<file path="config.mk">
export PLATFORM = ihp-sg13g2
export DESIGN_NAME = delay_line_tank
export DESIGN_NICKNAME = d
export VERILOG_FILES = /design/src/rtl/edsac_pkg.sv /design/src/rtl/minor_cycle_counter.sv /design/src/rtl/delay_line_tank.sv
export SDC_FILE = /design/constraint.sdc
export NUM_CORES = 1
export LEC_CHECK = 0
export BUFFER_PORTS_ARGS = -buffer_cell sg13g2_buf_2
export CORE_UTILIZATION = 32
export DETAILED_ROUTE_END_ITERATION = 10
export PLACE_DENSITY = 0.57
export SYNTH_ARGS = -nofsm -noshare
export SYNTH_HDL_FRONTEND = slang
export SYNTH_SLANG_ARGS = --single-unit
</file>
<file path="constraint.sdc">
create_clock -name clk -period 14.15 [get_ports clk]
set_input_delay 3.5375 -clock clk [delete_from_list [all_inputs] [get_ports clk]]
set_output_delay 3.5375 -clock clk [all_outputs]
set_load 0.01 [all_outputs]
</file>
<file path="src/rtl/edsac_pkg.sv">
// Shared EDSAC store constants and types used by the tank model and its
// minor-cycle timing counter.
package edsac_pkg;

  localparam int EDSAC_DIGITS          = 36;
  localparam int EDSAC_TANK_WORDS_LONG = 16;

  typedef logic [5:0] digit_idx_t;

  // Source of the bit entering the tail of the line on each digit time.
  typedef enum logic [1:0] {
    TAIL_RECIRC = 2'd0,
    TAIL_CLEAR  = 2'd1,
    TAIL_WRITE  = 2'd2
  } tail_sel_e;

  // Write beats clear; clear only suppresses recirculation.
  function automatic tail_sel_e tail_select(input logic wr, input logic clr);
    tail_sel_e sel;
    sel = TAIL_RECIRC;
    if (wr) begin
      sel = TAIL_WRITE;
    end else if (clr) begin
      sel = TAIL_CLEAR;
    end
    return sel;
  endfunction

endpackage

</file>
<file path="src/rtl/minor_cycle_counter.sv">
// Digit/word position counters for one tank, realigned by the d0 digit
// pulse, with a sticky flag recording any out-of-phase d0.
module minor_cycle_counter
  import edsac_pkg::*;
#(
  parameter int WORDS  = EDSAC_TANK_WORDS_LONG,
  parameter int DIGITS = EDSAC_DIGITS,
  parameter int PW     = 4
) (
  input  logic          clk,
  input  logic          rst,
  input  logic          d0,
  output logic [PW-1:0] word_pos,
  output digit_idx_t    digit_pos,
  output logic          sync_err
);

  localparam digit_idx_t    LAST_DIGIT = digit_idx_t'(DIGITS - 1);
  localparam logic [PW-1:0] LAST_WORD  = PW'(WORDS - 1);

  digit_idx_t    digit_reg, digit_next;
  logic [PW-1:0] word_reg, word_next;
  logic          err_reg, err_next;

  always_comb begin
    digit_next = digit_reg;
    word_next  = word_reg;
    err_next   = err_reg;
    if (d0 && (digit_reg != LAST_DIGIT)) begin
      // Out-of-phase d0: snap to digit 0 without disturbing the word count.
      digit_next = '0;
      err_next   = 1'b1;
    end else if (digit_reg == LAST_DIGIT) begin
      digit_next = '0;
      word_next  = (word_reg == LAST_WORD) ? '0 : word_reg + 1'b1;
    end else begin
      digit_next = digit_reg + 6'd1;
    end
  end

  always_ff @(posedge clk or posedge rst) begin
    if (rst) begin
      digit_reg <= '0;
      word_reg  <= '0;
      err_reg   <= 1'b0;
    end else begin
      digit_reg <= digit_next;
      word_reg  <= word_next;
      err_reg   <= err_next;
    end
  end

  assign digit_pos = digit_reg;
  assign word_pos  = word_reg;
  assign sync_err  = err_reg;

endmodule

</file>
<file path="src/rtl/delay_line_tank.sv">
// One mercury delay-line tank: a WORDS*DIGITS bit recirculating line with
// write/clear/read gating and the minor-cycle position counters.
module delay_line_tank
  import edsac_pkg::*;
#(
  parameter int WORDS  = EDSAC_TANK_WORDS_LONG,
  parameter int DIGITS = EDSAC_DIGITS,
  parameter int PW     = 4
) (
  input  logic          clk,
  input  logic          rst,
  input  logic          d0,
  input  logic          tank_in,
  input  logic          tank_clr,
  input  logic          tank_out,
  input  logic          mib,
  output logic          mob,
  output logic [PW-1:0] word_pos,
  output digit_idx_t    digit_pos,
  output logic          sync_err
);

  localparam int LEN = WORDS * DIGITS;

  logic [LEN-1:0] line_reg;
  logic [LEN-1:0] line_next;
  logic           tail_next;

  // mib only reaches the line through the write gate, so a floating bus
  // cannot leak into stored words.
  always_comb begin
    tail_next = line_reg[0];
    case (tail_select(tank_in, tank_clr))
      TAIL_WRITE:  tail_next = mib;
      TAIL_CLEAR:  tail_next = 1'b0;
      default:     tail_next = line_reg[0];
    endcase
  end

  genvar gi;
  generate
    for (gi = 0; gi < LEN - 1; gi++) begin : g_shift
      assign line_next[gi] = line_reg[gi + 1];
    end
  endgenerate
  assign line_next[LEN-1] = tail_next;

  always_ff @(posedge clk or posedge rst) begin
    if (rst) begin
      line_reg <= '0;
    end else begin
      line_reg <= line_next;
    end
  end

  assign mob = tank_out & line_reg[0];

  minor_cycle_counter #(
    .WORDS  (WORDS),
    .DIGITS (DIGITS),
    .PW     (PW)
  ) u_counter (
    .clk       (clk),
    .rst       (rst),
    .d0        (d0),
    .word_pos  (word_pos),
    .digit_pos (digit_pos),
    .sync_err  (sync_err)
  );

endmodule

</file>
# Word level (Yosys, flattened, before mapping)
# Cells that the tools add are included.
[word_totals] word_cells=21 register_bits=587 input_bits=7 out_inout_bits=12
[classes] bitwise=2 eq_ne=5 n_mux=6 n_addsub=2 n_reduce_logical=2
[op_table] op="two-way mux 6 bit" n=2
[op_table] op="adder 6 x 1 -> 6 bit, second input constant" n=1
[op_table] op="equality test 6 bit, second input constant" n=1
[op_table] op="inequality test 6 bit, second input constant" n=1
[op_table] op="adder 4 x 1 -> 4 bit, second input constant" n=1
[op_table] op="equality test 4 bit, second input constant" n=1
[op_table] op="two-way mux 4 bit" n=1
[op_table] op="equality test 2 x 1 -> 1 bit, second input constant" n=1
[op_table] op="equality test 2 bit, second input constant" n=1
[op_table] op="two-way mux 2 bit" n=1
[op_table] op="one-hot mux 1 bit (2 select lines)" n=1
[op_table] op="AND reduction 2 bit" n=1
[op_table] op="AND 1 bit" n=1
[op_table] op="logical AND 1 bit" n=1
[op_table] op="two-way mux 1 bit" n=1
[op_table] op="inverter 1 bit" n=1

# Depth between registers and ports, before layout
# Gate-level depths: netlist (run 1).
[logic_depth] word_depth=4 depth_mapped=4 depth_no_buf=4

# Modules after synthesis
# A second synthesis (run 1) with hierarchy kept.
[unflattened] hier_cells=622 area_unflattened_um2=29121.1
[by_module_without_submodules] module="delay_line_tank" n_inst=1 cells_each=581 seq_area_each_um2=28217.5 area_each_um2=28257.5
[by_module_without_submodules] module="minor_cycle_counter" n_inst=1 cells_each=41 seq_area_each_um2=538.9 area_each_um2=863.7

# Worst setup path before layout (run 1)
# No wires, ideal clock.
[synth_timing] kind="input to output" startpoint="in tank_out" endpoint="out mob" required_time_ns=10.612 path_buffers=0 t_arrival_ns=3.629 slack_ns=6.984 stages=1 cell_sequence="and2_1"
[synth_between] elab_chain_len=1
[synth_rtl] item="start, declared" line="delay_line_tank.sv:15" rtl="input logic tank_out,"
[synth_rtl] item="AND 1 bit" line="delay_line_tank.sv:56" rtl="assign mob = tank_out & line_reg[0];"
[synth_rtl] item="end, declared" line="delay_line_tank.sv:17" rtl="output logic mob,"
# Every way passes these cells.

# Final worst setup path (run 1)
# Same ends and word-level chain as after synthesis.

==> results of run 1 <==
## stage by stage
| stage | instances | instance area (µm²) | power (mW) | hold WS [ps] | utilization, % |
|---|---|---|---|---|---|
| 2_1_floorplan | 621 | 29130 | 2.357 | 183.6 | - |
| 3_3_place_gp | 731 | 29960 | 2.300 | 183.9 | 33.33 |
| 3_5_place_dp | 731 | 29960 | 2.302 | 184.2 | 33.33 |
| 4_1_cts | 829 | 34400 | 3.766 | 179.1 | 38.28 |
| 5_1_grt | 829 | 34400 | 3.827 | 183.2 | 38.28 |
| 6_report | 829 | 34400 | 3.743 | 187.7 | 38.28 |
## cell usage after synthesis (all sizes together)
master | number | area [µm²]
dfrbpq | 587 | 28760
xnor2 | 4 | 58.06
nor4 | 2 | 32.66
nand3 | 2 | 18.14
nand2 | 3 | 25.40
o21ai | 1 | 9.072
and3 | 1 | 12.70
nor2 | 5 | 36.29
or3 | 1 | 14.52
inv | 1 | 5.443
xor2 | 4 | 58.06
nand2b | 4 | 36.29
and2 | 1 | 9.072
nor3 | 1 | 9.072
nand4 | 2 | 21.77
a21oi | 1 | 9.072
and4 | 1 | 14.52
## power groups by stage
stage               Sequential (mW)  Clock [mW]  Combinational, mW
finish                         2.26        1.46             0.0266
global route                   2.26        1.54             0.0301
CTS                            2.26        1.48             0.0276
detailed placement             2.27           0             0.0277
global placement               2.27           0             0.0266
floorplan                      2.34           0             0.0161
## final cells by class
type                       instances  area (µm²)
timing repair buffer             110       831.0
inverter                           1       5.443
fill                            4912       55470
multi-input combinational         33       364.7
sequential                       587       28760
clock buffer                      98        4445
## critical path, stage by stage
cell and delay (ps):
buf_2 50, and2_1 80, buf_2 80
## cells in the final DEF, fill, tap and decap left out, drive strengths merged, types with 2 or more instances in the layout
cell type  instances
dfrbpq           587
buf              208
nor2               5
xor2               4
nand2b             4
xnor2              4
nand2              3
nand4              2
nand3              2
nor4               2
## cells by family (layout without fill, tap and decap cells)
logic type,count (synthesis),in the layout,synth area share (%)
AOI/OAI and AO/OA,2,2,0.06229
buffers and inverters,1,209,0.01869
and+or+nand+nor,23,23,0.7911
xor gates and xnor gates,8,8,0.3987
DFF,587,587,98.73
## routing by layer
metal / GRT usage (%) / part of all wire (%)
Metal2: 5.954 / 44
Metal3: 6.156 / 56
Metal4: 0 / 0.13
Metal5: 0 / 0
## worst paths after layout
check                                   endpoint  slack (ps)  cells past startpoint
setup reg to reg           u_counter.word_pos[3]       13090                      4
max in group asynchronous          line_reg[295]        9030                      9
min in group asynchronous            line_reg[1]        3500                      2
setup / recovery                             mob        6870                      3
hold reg to reg                    line_reg[417]         190                      0
hold / removal                     line_reg[417]         190                      0
==> metrics.md, run 1 <==
| Metric | Value |
|---|---|
| Synthesized net count | 628 |
| Detailed Place HPWL | 12.37 mm |
| Fmax | 137.3 MHz |
| Critical path fanouts, max | 1 |
| Root buffer cell | buf_16 |
| Area growth syn-to-layout | 18.11% |
| Die W | 336.7 µm |
| Mapped Cells | 621 |
| CP Launch Type | primary input |
| Num CTS Buffers | 91 |
| Sequential share of the synthesized area | 98.73% |
| Setup WS pre-CTS | 6862 ps |
| Post-CTS sizing | 0 |
| Worst-margin pin slew | 291.9 ps |
| Post-Route WL | 24.70 mm |
| Nets | 831 |
| N_taps | 0 |
| Max-slew violation count | 0 |
| Worst Skew | 6.027 ps |
| Post-route clock period utilization | 51.48% |
| Clk pwr share | 39.0% |
| Core Rows | 79 |
| IO Count | 19 |
| Fraction of layout cells with a size suffix above 1 | 14.35% |
| VDD IR max | 812.5 µV |
| Core area | 89870 µm² |
| Largest net degree at the start of global routing | 17 |
| Wire length on Metal3 | 13.90 mm |
| DR pass1 iterations | 4 |
| Worst r2r src | u_counter.digit_pos[0] |
| Clock transition at path regs | 20 ps |
| Number of setup violations in the final report | 0 |
| Gate power share | 0.7% |
| PD cells | 108.8 nW/µm² |
| Leak | 3775 nW |
| Setup Buffers After CTS | 0 |
| Avg Cell Area, Syn | 46.90 µm² |
| Failing checks | max-fanout violations |
| First-pass GRT wire length | 41.75 mm |
| Vias | 5432 |
| CTS Hold Buffers Added | 0 |
| Critical path required time | 10610 ps |
| Number of global-route vias before repair | 6505 |
| Cell area after synthesis | 29130 µm² |
| Critical path launch point | tank_out |
| Metal2 wire length | 10.76 mm |
| Reg power frac | 60.3% |
| Clock Path Buffers | 3 |
| Hold Path Class | flop to flop |
| #FFs+latches synth | 587 |
| Clock Latency Late Sink | 310 ps |
| Final setup TNS | 0 ps |
| Post-route setup slack | 6866 ps |
| Netlist cell types | 19 |
| RSZ-0062 raised after global routing | no |
| Metal4 WL | 32 µm |
| Initial antenna violation count | 0 |
| Initial core utilization | 32.41% |
| Net Sw Frac | 12.70% |
| CTS tree | done |
| DRT iter0 DRCs | 185 |
| Final GP Congestion | 0.4589 |
| Crit path time final | 7284 ps |
| Fin. Hold Viols | 0 |
| GR Overflow Total | 0 |
| Antenna cells | 0 |
| Int Pwr | 3.264 mW |
| NetSw | 0.4755 mW |
| Worst EP arrival | 3750 ps |
| Htree depth | 4 |
| WL/cell | 29.79 µm |
| Vert. Die Dim | 336.7 µm |
| Clk sinks | 587 |
| Max-fanout violation count | 1 |
| DR DRC count | 0 |
| Vias/cell | 6.552 |
| Worst setup EP type | output port |
| Synth warn | 1 |
| Hold path startpoint | line_reg[418] |
| ANT nets after route | 0 |
| Die area | 113400 µm² |
| Status | complete, but fails checks |
| Port bufs | 18 |
| Max_cap viols | 0 |
| Largest register FFs | 576 |
| Max-slew headroom | 88.36% |
| GRT Util Overall | 3.048% |
| WS Path Type | primary input to output port |
Note: power is estimated with default switching activity, not from simulation.
==> inputs of run 2 (changes only) <==
PLACE_DENSITY = 0.56   (was 0.57)
clock period = 7.3 ns   (was 14.15 ns; I/O delays follow)
==> run 2 against run 1 <==
Net effect:
- the run still ends with max-fanout violations unresolved
- power grew 94%
- non-clock buffer count fell by 2
- worst setup slack got worse by 3400 ps
- global-route usage hardly changed
- critical path depth unchanged
- die area unchanged
- via count is 1.3% lower
==> metrics.md, run 2 (synthesis gave the netlist of run 1 again) <==
| Metric | Value |
|---|---|
| Post-route clock period utilization | 52.85% |
| Die area | 113400 µm² (unchanged) |
| Critical Path Most Common Cell | buf_2 |
| N_taps | 0 (unchanged) |
| Htree depth | 4 (unchanged) |
| Max-slew headroom | 88.53% (+0.17 points) |
| Metal4 WL | 2 µm (-94%) |
| Die W | 336.7 µm (unchanged) |
| Post-CTS sizing | 0 (unchanged) |
| # fillers | 4968 (+1.1%) |
| Design area | 34390 µm² (about the same) |
| Critical path fanouts, max | 1 (unchanged) |
| Worst EP arrival | 2030 ps (-1720 ps) |
| Setup Buffers After CTS | 0 (unchanged) |
| Core area | 89870 µm² (unchanged) |
| Fraction of layout cells with a size suffix above 1 | 14.51% (+0.16 points) |
| Largest register FFs | 576 (unchanged) |
| Setup WS pre-CTS | 3435 ps (-3427 ps) |
| Worst-path cell chain | buf_2 -> and2_1 -> buf_2 |
| Number of setup violations in the final report | 0 (unchanged) |
| Fmax | 259.2 MHz |
| Number of global-route vias before repair | 6392 (-1.7%) |
| Max-fanout violation count | 1 (unchanged) |
| Most frequent cells in the layout | 587 x dfrbpq_1, 98 x buf_16, 90 x buf_1 |
| IO Count | 19 (unchanged) |
| Detailed Place HPWL | 12.57 mm (+1.7%) |
| Wire length on Metal3 | 13.37 mm (-3.9%) |
| PD cells | 210.9 nW/µm² (+94%) |
| Hold path cells | 0 (unchanged) |
| Non-Filler Instances | 827 (-0.24%) |
| Vert. Die Dim | 336.7 µm (unchanged) |
| Status | complete, but fails checks |
| Worst setup EP type | output port |
| Post-route setup slack | 3442 ps (-3424 ps) |
| DR pass1 iterations | 4 (unchanged) |
| Slowest CP cell | and2_1 |
| GRT Util Overall | 3.053% (+0.0050 points) |
| Clock Path Buffers | 3 (unchanged) |
| Max_cap viols | 0 (unchanged) |
| NetSw | 0.9227 mW (+94%) |
| Vias | 5364 (-1.3%) |
| Worst Skew | 4.299 ps (-1.728 ps) |
| ANT nets after route | 0 (unchanged) |
| VDD IR max | 3158 µV (+290%) |
| Placed insts | 729 (-0.27%) |
| CP Launch Type | primary input |
| Multi-input logic area | 364.7 µm² (unchanged) |
| CTS tree | done |
| Clk sinks | 587 (unchanged) |
| WS Path Type | primary input to output port |
| Leak | 3763 nW (-0.32%) |
| Initial antenna violation count | 0 (unchanged) |
| Metal2 wire length | 11.60 mm (+7.8%) |
| Num CTS Buffers | 91 (unchanged) |
| Most common cell after layout, fill and taps aside | dfrbpq_1 |
| Port bufs | 18 (unchanged) |
| Initial core utilization | 32.41% (unchanged) |
| DRT iter0 DRCs | 142 (-23%) |
| Vias/cell | 6.486 (-1.0%) |
| Failing checks | max-fanout violations |
| Worst-margin pin slew | 287.6 ps (-4.270 ps) |
| Worst Reg-to-Reg Cells | 4 (unchanged) |
| Dpl cell area | 29940 µm² (about the same) |
| Core Rows | 79 (unchanged) |
| RSZ-0062 raised after global routing | no |
| Overall Power | 7.253 mW (+94%) |
| Slowest stage delay, CP | 80 ps (about the same) |
| Net Sw Frac | 12.72% (+0.017 points) |
| Int Pwr | 6.327 mW (+94%) |
| Area growth syn-to-layout | 18.07% (about the same) |
| DR DRC count | 0 (unchanged) |
| Fin. Hold Viols | 0 (unchanged) |
| Clk pwr share | 39.0% (about the same) |
| Crit path time final | 3858 ps |
| Clock Latency Late Sink | 310 ps (about the same) |
| Post-Route WL | 24.97 mm (+1.1%) |
| Final GP Congestion | 0.4617 (+0.61%) |
| WL/cell | 30.19 µm (+1.4%) |
| Antenna cells | 0 (unchanged) |
| Root buffer cell | buf_16 |
| Gate power share | 0.7% (about the same) |
| Critical path required time | 5480 ps (-5130 ps) |
| CTS Hold Buffers Added | 0 (unchanged) |
| Max-slew violation count | 0 (unchanged) |
| GR Overflow Total | 0 (unchanged) |
| Largest net degree at the start of global routing | 17 (unchanged) |
| Final setup TNS | 0 ps (unchanged) |
| Clock transition at path regs | 20 ps (about the same) |
| Nets | 829 (-0.24%) |
| Reg power frac | 60.3% (about the same) |
| Reg area | 28760 µm² (unchanged) |
| Hold Path Class | flop to flop |
| First-pass GRT wire length | 41.75 mm (about the same) |
-- run 2: final timing paths --
path / from / end / slack (ps)
worst min-delay path: line_reg[83] / line_reg[82] / 190
max in group asynchronous: rst / line_reg[53] / 4000
worst max-delay path: tank_out / mob / 3440
worst max register to register: u_counter.digit_pos[0] / u_counter.word_pos[3] / 6250
min in group asynchronous: rst / line_reg[368] / 1770
worst min register to register: line_reg[83] / line_reg[82] / 190
-- run 2: stage by stage --
| stage | hold slack [ps] | util, % |
|---|---|---|
| final | 186.0 | 38.27 |
| after global routing | 181.3 | 38.27 |
| after CTS | 166.6 | 38.27 |
| after detailed placement | 184.2 | 33.32 |
| after global placement | 183.7 | 33.32 |
| after floorplan | 183.6 | - |
-- run 2: metal layers --
metal	vias to the layer above	part of all wire (%)	global-route usage (%)
Metal1	2917	-	-
Metal2	2445	46	6.420
Metal3	2	54	5.800
Metal4	0	0.0080	0
Metal5	-	0	0
-- run 2: area by class of cell --
type | instances | share of cell area, %
flip-flops and latches | 587 | 83.62
clock buffers | 98 | 12.93
repair buffers | 108 | 2.374
multi-input cells | 33 | 1.060
inverters | 1 | 0.02110
-- run 2: worst max-delay path: cells and delay by family --
family        cells  cell delay (ps)
simple gates      1               80
buf+inv           2              130
-- run 2: power by group through the flow --
| stage | combinational, mW | sequential [mW] | clock [mW] |
|---|---|---|---|
| final | 0.0514 | 4.37 | 2.83 |
| after floorplan | 0.0313 | 4.47 | 0 |
| after detailed placement | 0.0536 | 4.41 | 0 |
| after global routing | 0.0583 | 4.37 | 2.98 |
| after global placement | 0.0516 | 4.41 | 0 |
| after CTS | 0.0535 | 4.37 | 2.87 |
==> inputs of run 3 (changes only) <==
ABC_AREA = 1   (was default)
PLACE_DENSITY = 0.57   (was 0.56)
clock period = 3.2 ns   (was 7.3 ns; I/O delays follow)
==> run 3 against run 2 <==
Net effect:
- the run still ends with max-fanout violations unresolved
- global-route usage about the same
- power grew 130%
- sequential share of layout area is 0.28 points lower
- critical path type unchanged
- critical endpoint unchanged
==> metrics.md, run 3 <==
| Metric | Value |
|---|---|
| Worst setup EP type | output port |
| Number of setup violations in the final report | 0 (unchanged) |
| DRT iter0 DRCs | 233 (+64%) |
| Vias | 5439 (+1.4%) |
| VDD IR max | 3547 µV (+12%) |
| Overall Power | 16.54 mW (+130%) |
| Worst r2r src | u_counter.digit_pos[0] |
| Most frequent cells in the layout | 587 x dfrbpq_1, 98 x buf_16, 92 x buf_1 |
| Commonest cells in the netlist | 587 x dfrbpq_1, 8 x inv_1, 8 x nand2_1 |
| Metal2 wire length | 11.10 mm (-4.4%) |
| Clk pwr share | 39.0% (about the same) |
| Worst Skew | 7.158 ps (+2.859 ps) |
| Top routing layer used | Metal3 |
| Multi-input logic area | 364.7 µm² (unchanged) |
| Sequential share of the synthesized area | 98.60% (-0.13 points) |
| Worst-path cell chain | buf_2 -> nand2_1 -> inv_1 -> buf_2 |
| Post-CTS sizing | 0 (unchanged) |
| Synth warn | 1 (unchanged) |
| Num CTS Buffers | 91 (unchanged) |
| Root buffer cell | buf_16 |
| R2r endpoint | u_counter.word_pos[2] |
| GRT Util Overall | 3.010% (-0.043 points) |
| Hold path startpoint | line_reg[35] |
| RSZ-0062 raised after global routing | no |
| Htree depth | 4 (unchanged) |
| Net Sw Frac | 12.71% (-0.014 points) |
| Largest net degree at the start of global routing | 17 (unchanged) |
| Synth top area cells | dfrbpq_1 99%, xnor2_1 0.25%, nand2_1 0.20%, inv_1 0.15%, nand2_2 0.11% |
| WL/cell | 29.53 µm (-2.2%) |
| Post-Route WL | 24.92 mm (-0.20%) |
| Final GP Congestion | 0.4635 (+0.39%) |
| Failing checks | max-fanout violations |
| Max-fanout violation count | 1 (unchanged) |
| Clock transition at path regs | 20 ps (about the same) |
| #FFs+latches synth | 587 (unchanged) |
| Cell area after synthesis | 29160 µm² (+0.13%) |
| WS Path Type | primary input to output port |
| DR pass1 iterations | 3 (-1) |
| Worst Reg-to-Reg Cells | 5 (+1) |
| Die W | 336.9 µm (about the same) |
| Hold path cells | 0 (unchanged) |
| Fmax | 551.4 MHz |
| ANT nets after route | 0 (unchanged) |
| Wire length on Metal3 | 13.83 mm (+3.4%) |
| R2r setup slk | 2350 ps (-3900 ps) |
| Hold Path Class | flop to flop |
| Core area | 90020 µm² (+0.16%) |
| PD cells | 479.3 nW/µm² (+130%) |
| Critical path fanouts, max | 1 (unchanged) |
| Reg area | 28760 µm² (unchanged) |
| Area growth syn-to-layout | 18.31% |
| Clock Path Buffers | 3 (unchanged) |
| Crit path time final | 1814 ps |
| Initial core utilization | 32.40% (about the same) |
| # fillers | 4933 (-0.70%) |
| Vert. Die Dim | 336.9 µm (about the same) |
| Prevailing post-synth register cell | dfrbpq_1 |
| Metal4 WL | 0 µm (-100%) |
| Avg Cell Area, Syn | 46.15 µm² (-1.6%) |
| Gate power share | 0.7% (about the same) |
| WHS | 183.8 ps (-2.142 ps) |
| Int Pwr | 14.43 mW (+130%) |
| Clock Latency Late Sink | 310 ps (about the same) |
| Critical path required time | 2400 ps (-3080 ps) |
| Critical Path Most Common Cell | buf_2 |
| Most common cell after layout, fill and taps aside | dfrbpq_1 |
| CTS tree | done |
| Antenna cells | 0 (unchanged) |
| Slowest CP cell | buf_2 |
| Most common cell in the synthesized netlist | dfrbpq_1 |
| Worst-margin pin slew | 225.5 ps (-62.14 ps) |
| Final setup TNS | 0 ps (unchanged) |
| Setup Buffers After CTS | 0 (unchanged) |
| Initial antenna violation count | 0 (unchanged) |
| CTS Hold Buffers Added | 0 (unchanged) |
| DR DRC count | 0 (unchanged) |
| Max-slew headroom | 91.01% (+2.5 points) |
| Netlist cell types | 15 (-4) |
| NetSw | 2.102 mW (+130%) |
| Largest register FFs | 576 (unchanged) |
| Core Rows | 79 (unchanged) |
| Post-route clock period utilization | 56.68% |
| Worst EP arrival | 1010 ps (-1020 ps) |
| Slowest stage delay, CP | 80 ps (about the same) |
| WHS Endpoint | line_reg[34] |
| First-pass GRT wire length | 41.15 mm (-1.4%) |
| Number of global-route vias before repair | 6477 (+1.3%) |
| Max-slew violation count | 0 (unchanged) |
| Reg power frac | 60.3% (about the same) |
| Die area | 113500 µm² (+0.12%) |
| Area leader, netlist | dfrbpq_1 |
| Detailed Place HPWL | 12.39 mm (-1.4%) |
| CP Launch Type | primary input |
| Fin. Hold Viols | 0 (unchanged) |
| Synthesized net count | 639 (+1.8%) |
| Top cell type's share of synthesized area | 98.60% (-0.13 points) |
| GR Overflow Total | 0 (unchanged) |
| Status | complete, but fails checks |
| IO Count | 19 (unchanged) |
| Port bufs | 18 (unchanged) |
| Fraction of layout cells with a size suffix above 1 | 15.17% (+0.66 points) |
| Clk sinks | 587 (unchanged) |
| Nets | 846 (+2.1%) |
| N_taps | 0 (unchanged) |
| Leak | 3778 nW (+0.41%) |
| Vias/cell | 6.444 (-0.64%) |
| Max_cap viols | 0 (unchanged) |
| Mapped Cells | 632 (+1.8%) |
-- run 3: per-stage QoR --
| step | utilization (%) | std cells | setup slack [ps] | area [µm²] |
|---|---|---|---|---|
| after floorplan | - | 632 | 909.3 | 29180 |
| after global placement | 33.39 | 746 | 1285 | 30060 |
| after detailed placement | 33.39 | 746 | 1243 | 30060 |
| after CTS | 38.33 | 844 | 1383 | 34500 |
| after global routing | 38.33 | 844 | 1369 | 34500 |
| final | 38.33 | 844 | 1386 | 34500 |
-- run 3: logic make-up (layout without fill, tap and decap cells) --
logic type                after synthesis  after routing  synth area share (%)
buffers and inverters                   8            220                0.1493
and+or+nand+nor                        27             27                0.8461
AOI/OAI and AO/OA                       5              5                0.1555
DFF                                   587            587                 98.60
xor gates and xnor gates                5              5                0.2488
-- run 3: layer usage --
metal / vias to the layer above / GRT usage, %
Metal1: 2942 / -
Metal2: 2497 / 5.986
Metal3: 0 / 5.995
Metal4: 0 / 0
Metal5: - / 0
-- run 3: critical path, delay by kind of cell --
kind	cells	cell delay (ps)
buffers and inverters	3	160
AND/OR/NAND/NOR	1	50
-- run 3: worst max path at each step --
stage                    endpoint     start  cells after the start  slack, ps
CTS                           mob  tank_out                      4       1380
floorplan             line_reg[0]       rst                      1        910
detailed placement  line_reg[529]       rst                      6       1240
global placement    line_reg[527]       rst                      6       1280
global route                  mob  tank_out                      4       1370
finish                        mob  tank_out                      4       1390
-- run 3: power groups by stage --
| stage | registers, mW | clock network (mW) | logic, mW |
|---|---|---|---|
| 3_3_place_gp | 10.1 | 0 | 0.121 |
| 2_1_floorplan | 10.1 | 0 | 0.0719 |
| 5_1_grt | 9.97 | 6.78 | 0.136 |
| 3_5_place_dp | 10.1 | 0 | 0.126 |
| 6_report | 9.98 | 6.44 | 0.121 |
| 4_1_cts | 9.97 | 6.54 | 0.125 |
-- run 3: area by class of cell --
class / instances / share of cell area, %
inverters: 8 / 0.1630
clock buffers: 98 / 12.88
multi-input cells: 37 / 1.057
flip-flops and latches: 587 / 83.34
repair buffers: 114 / 2.556
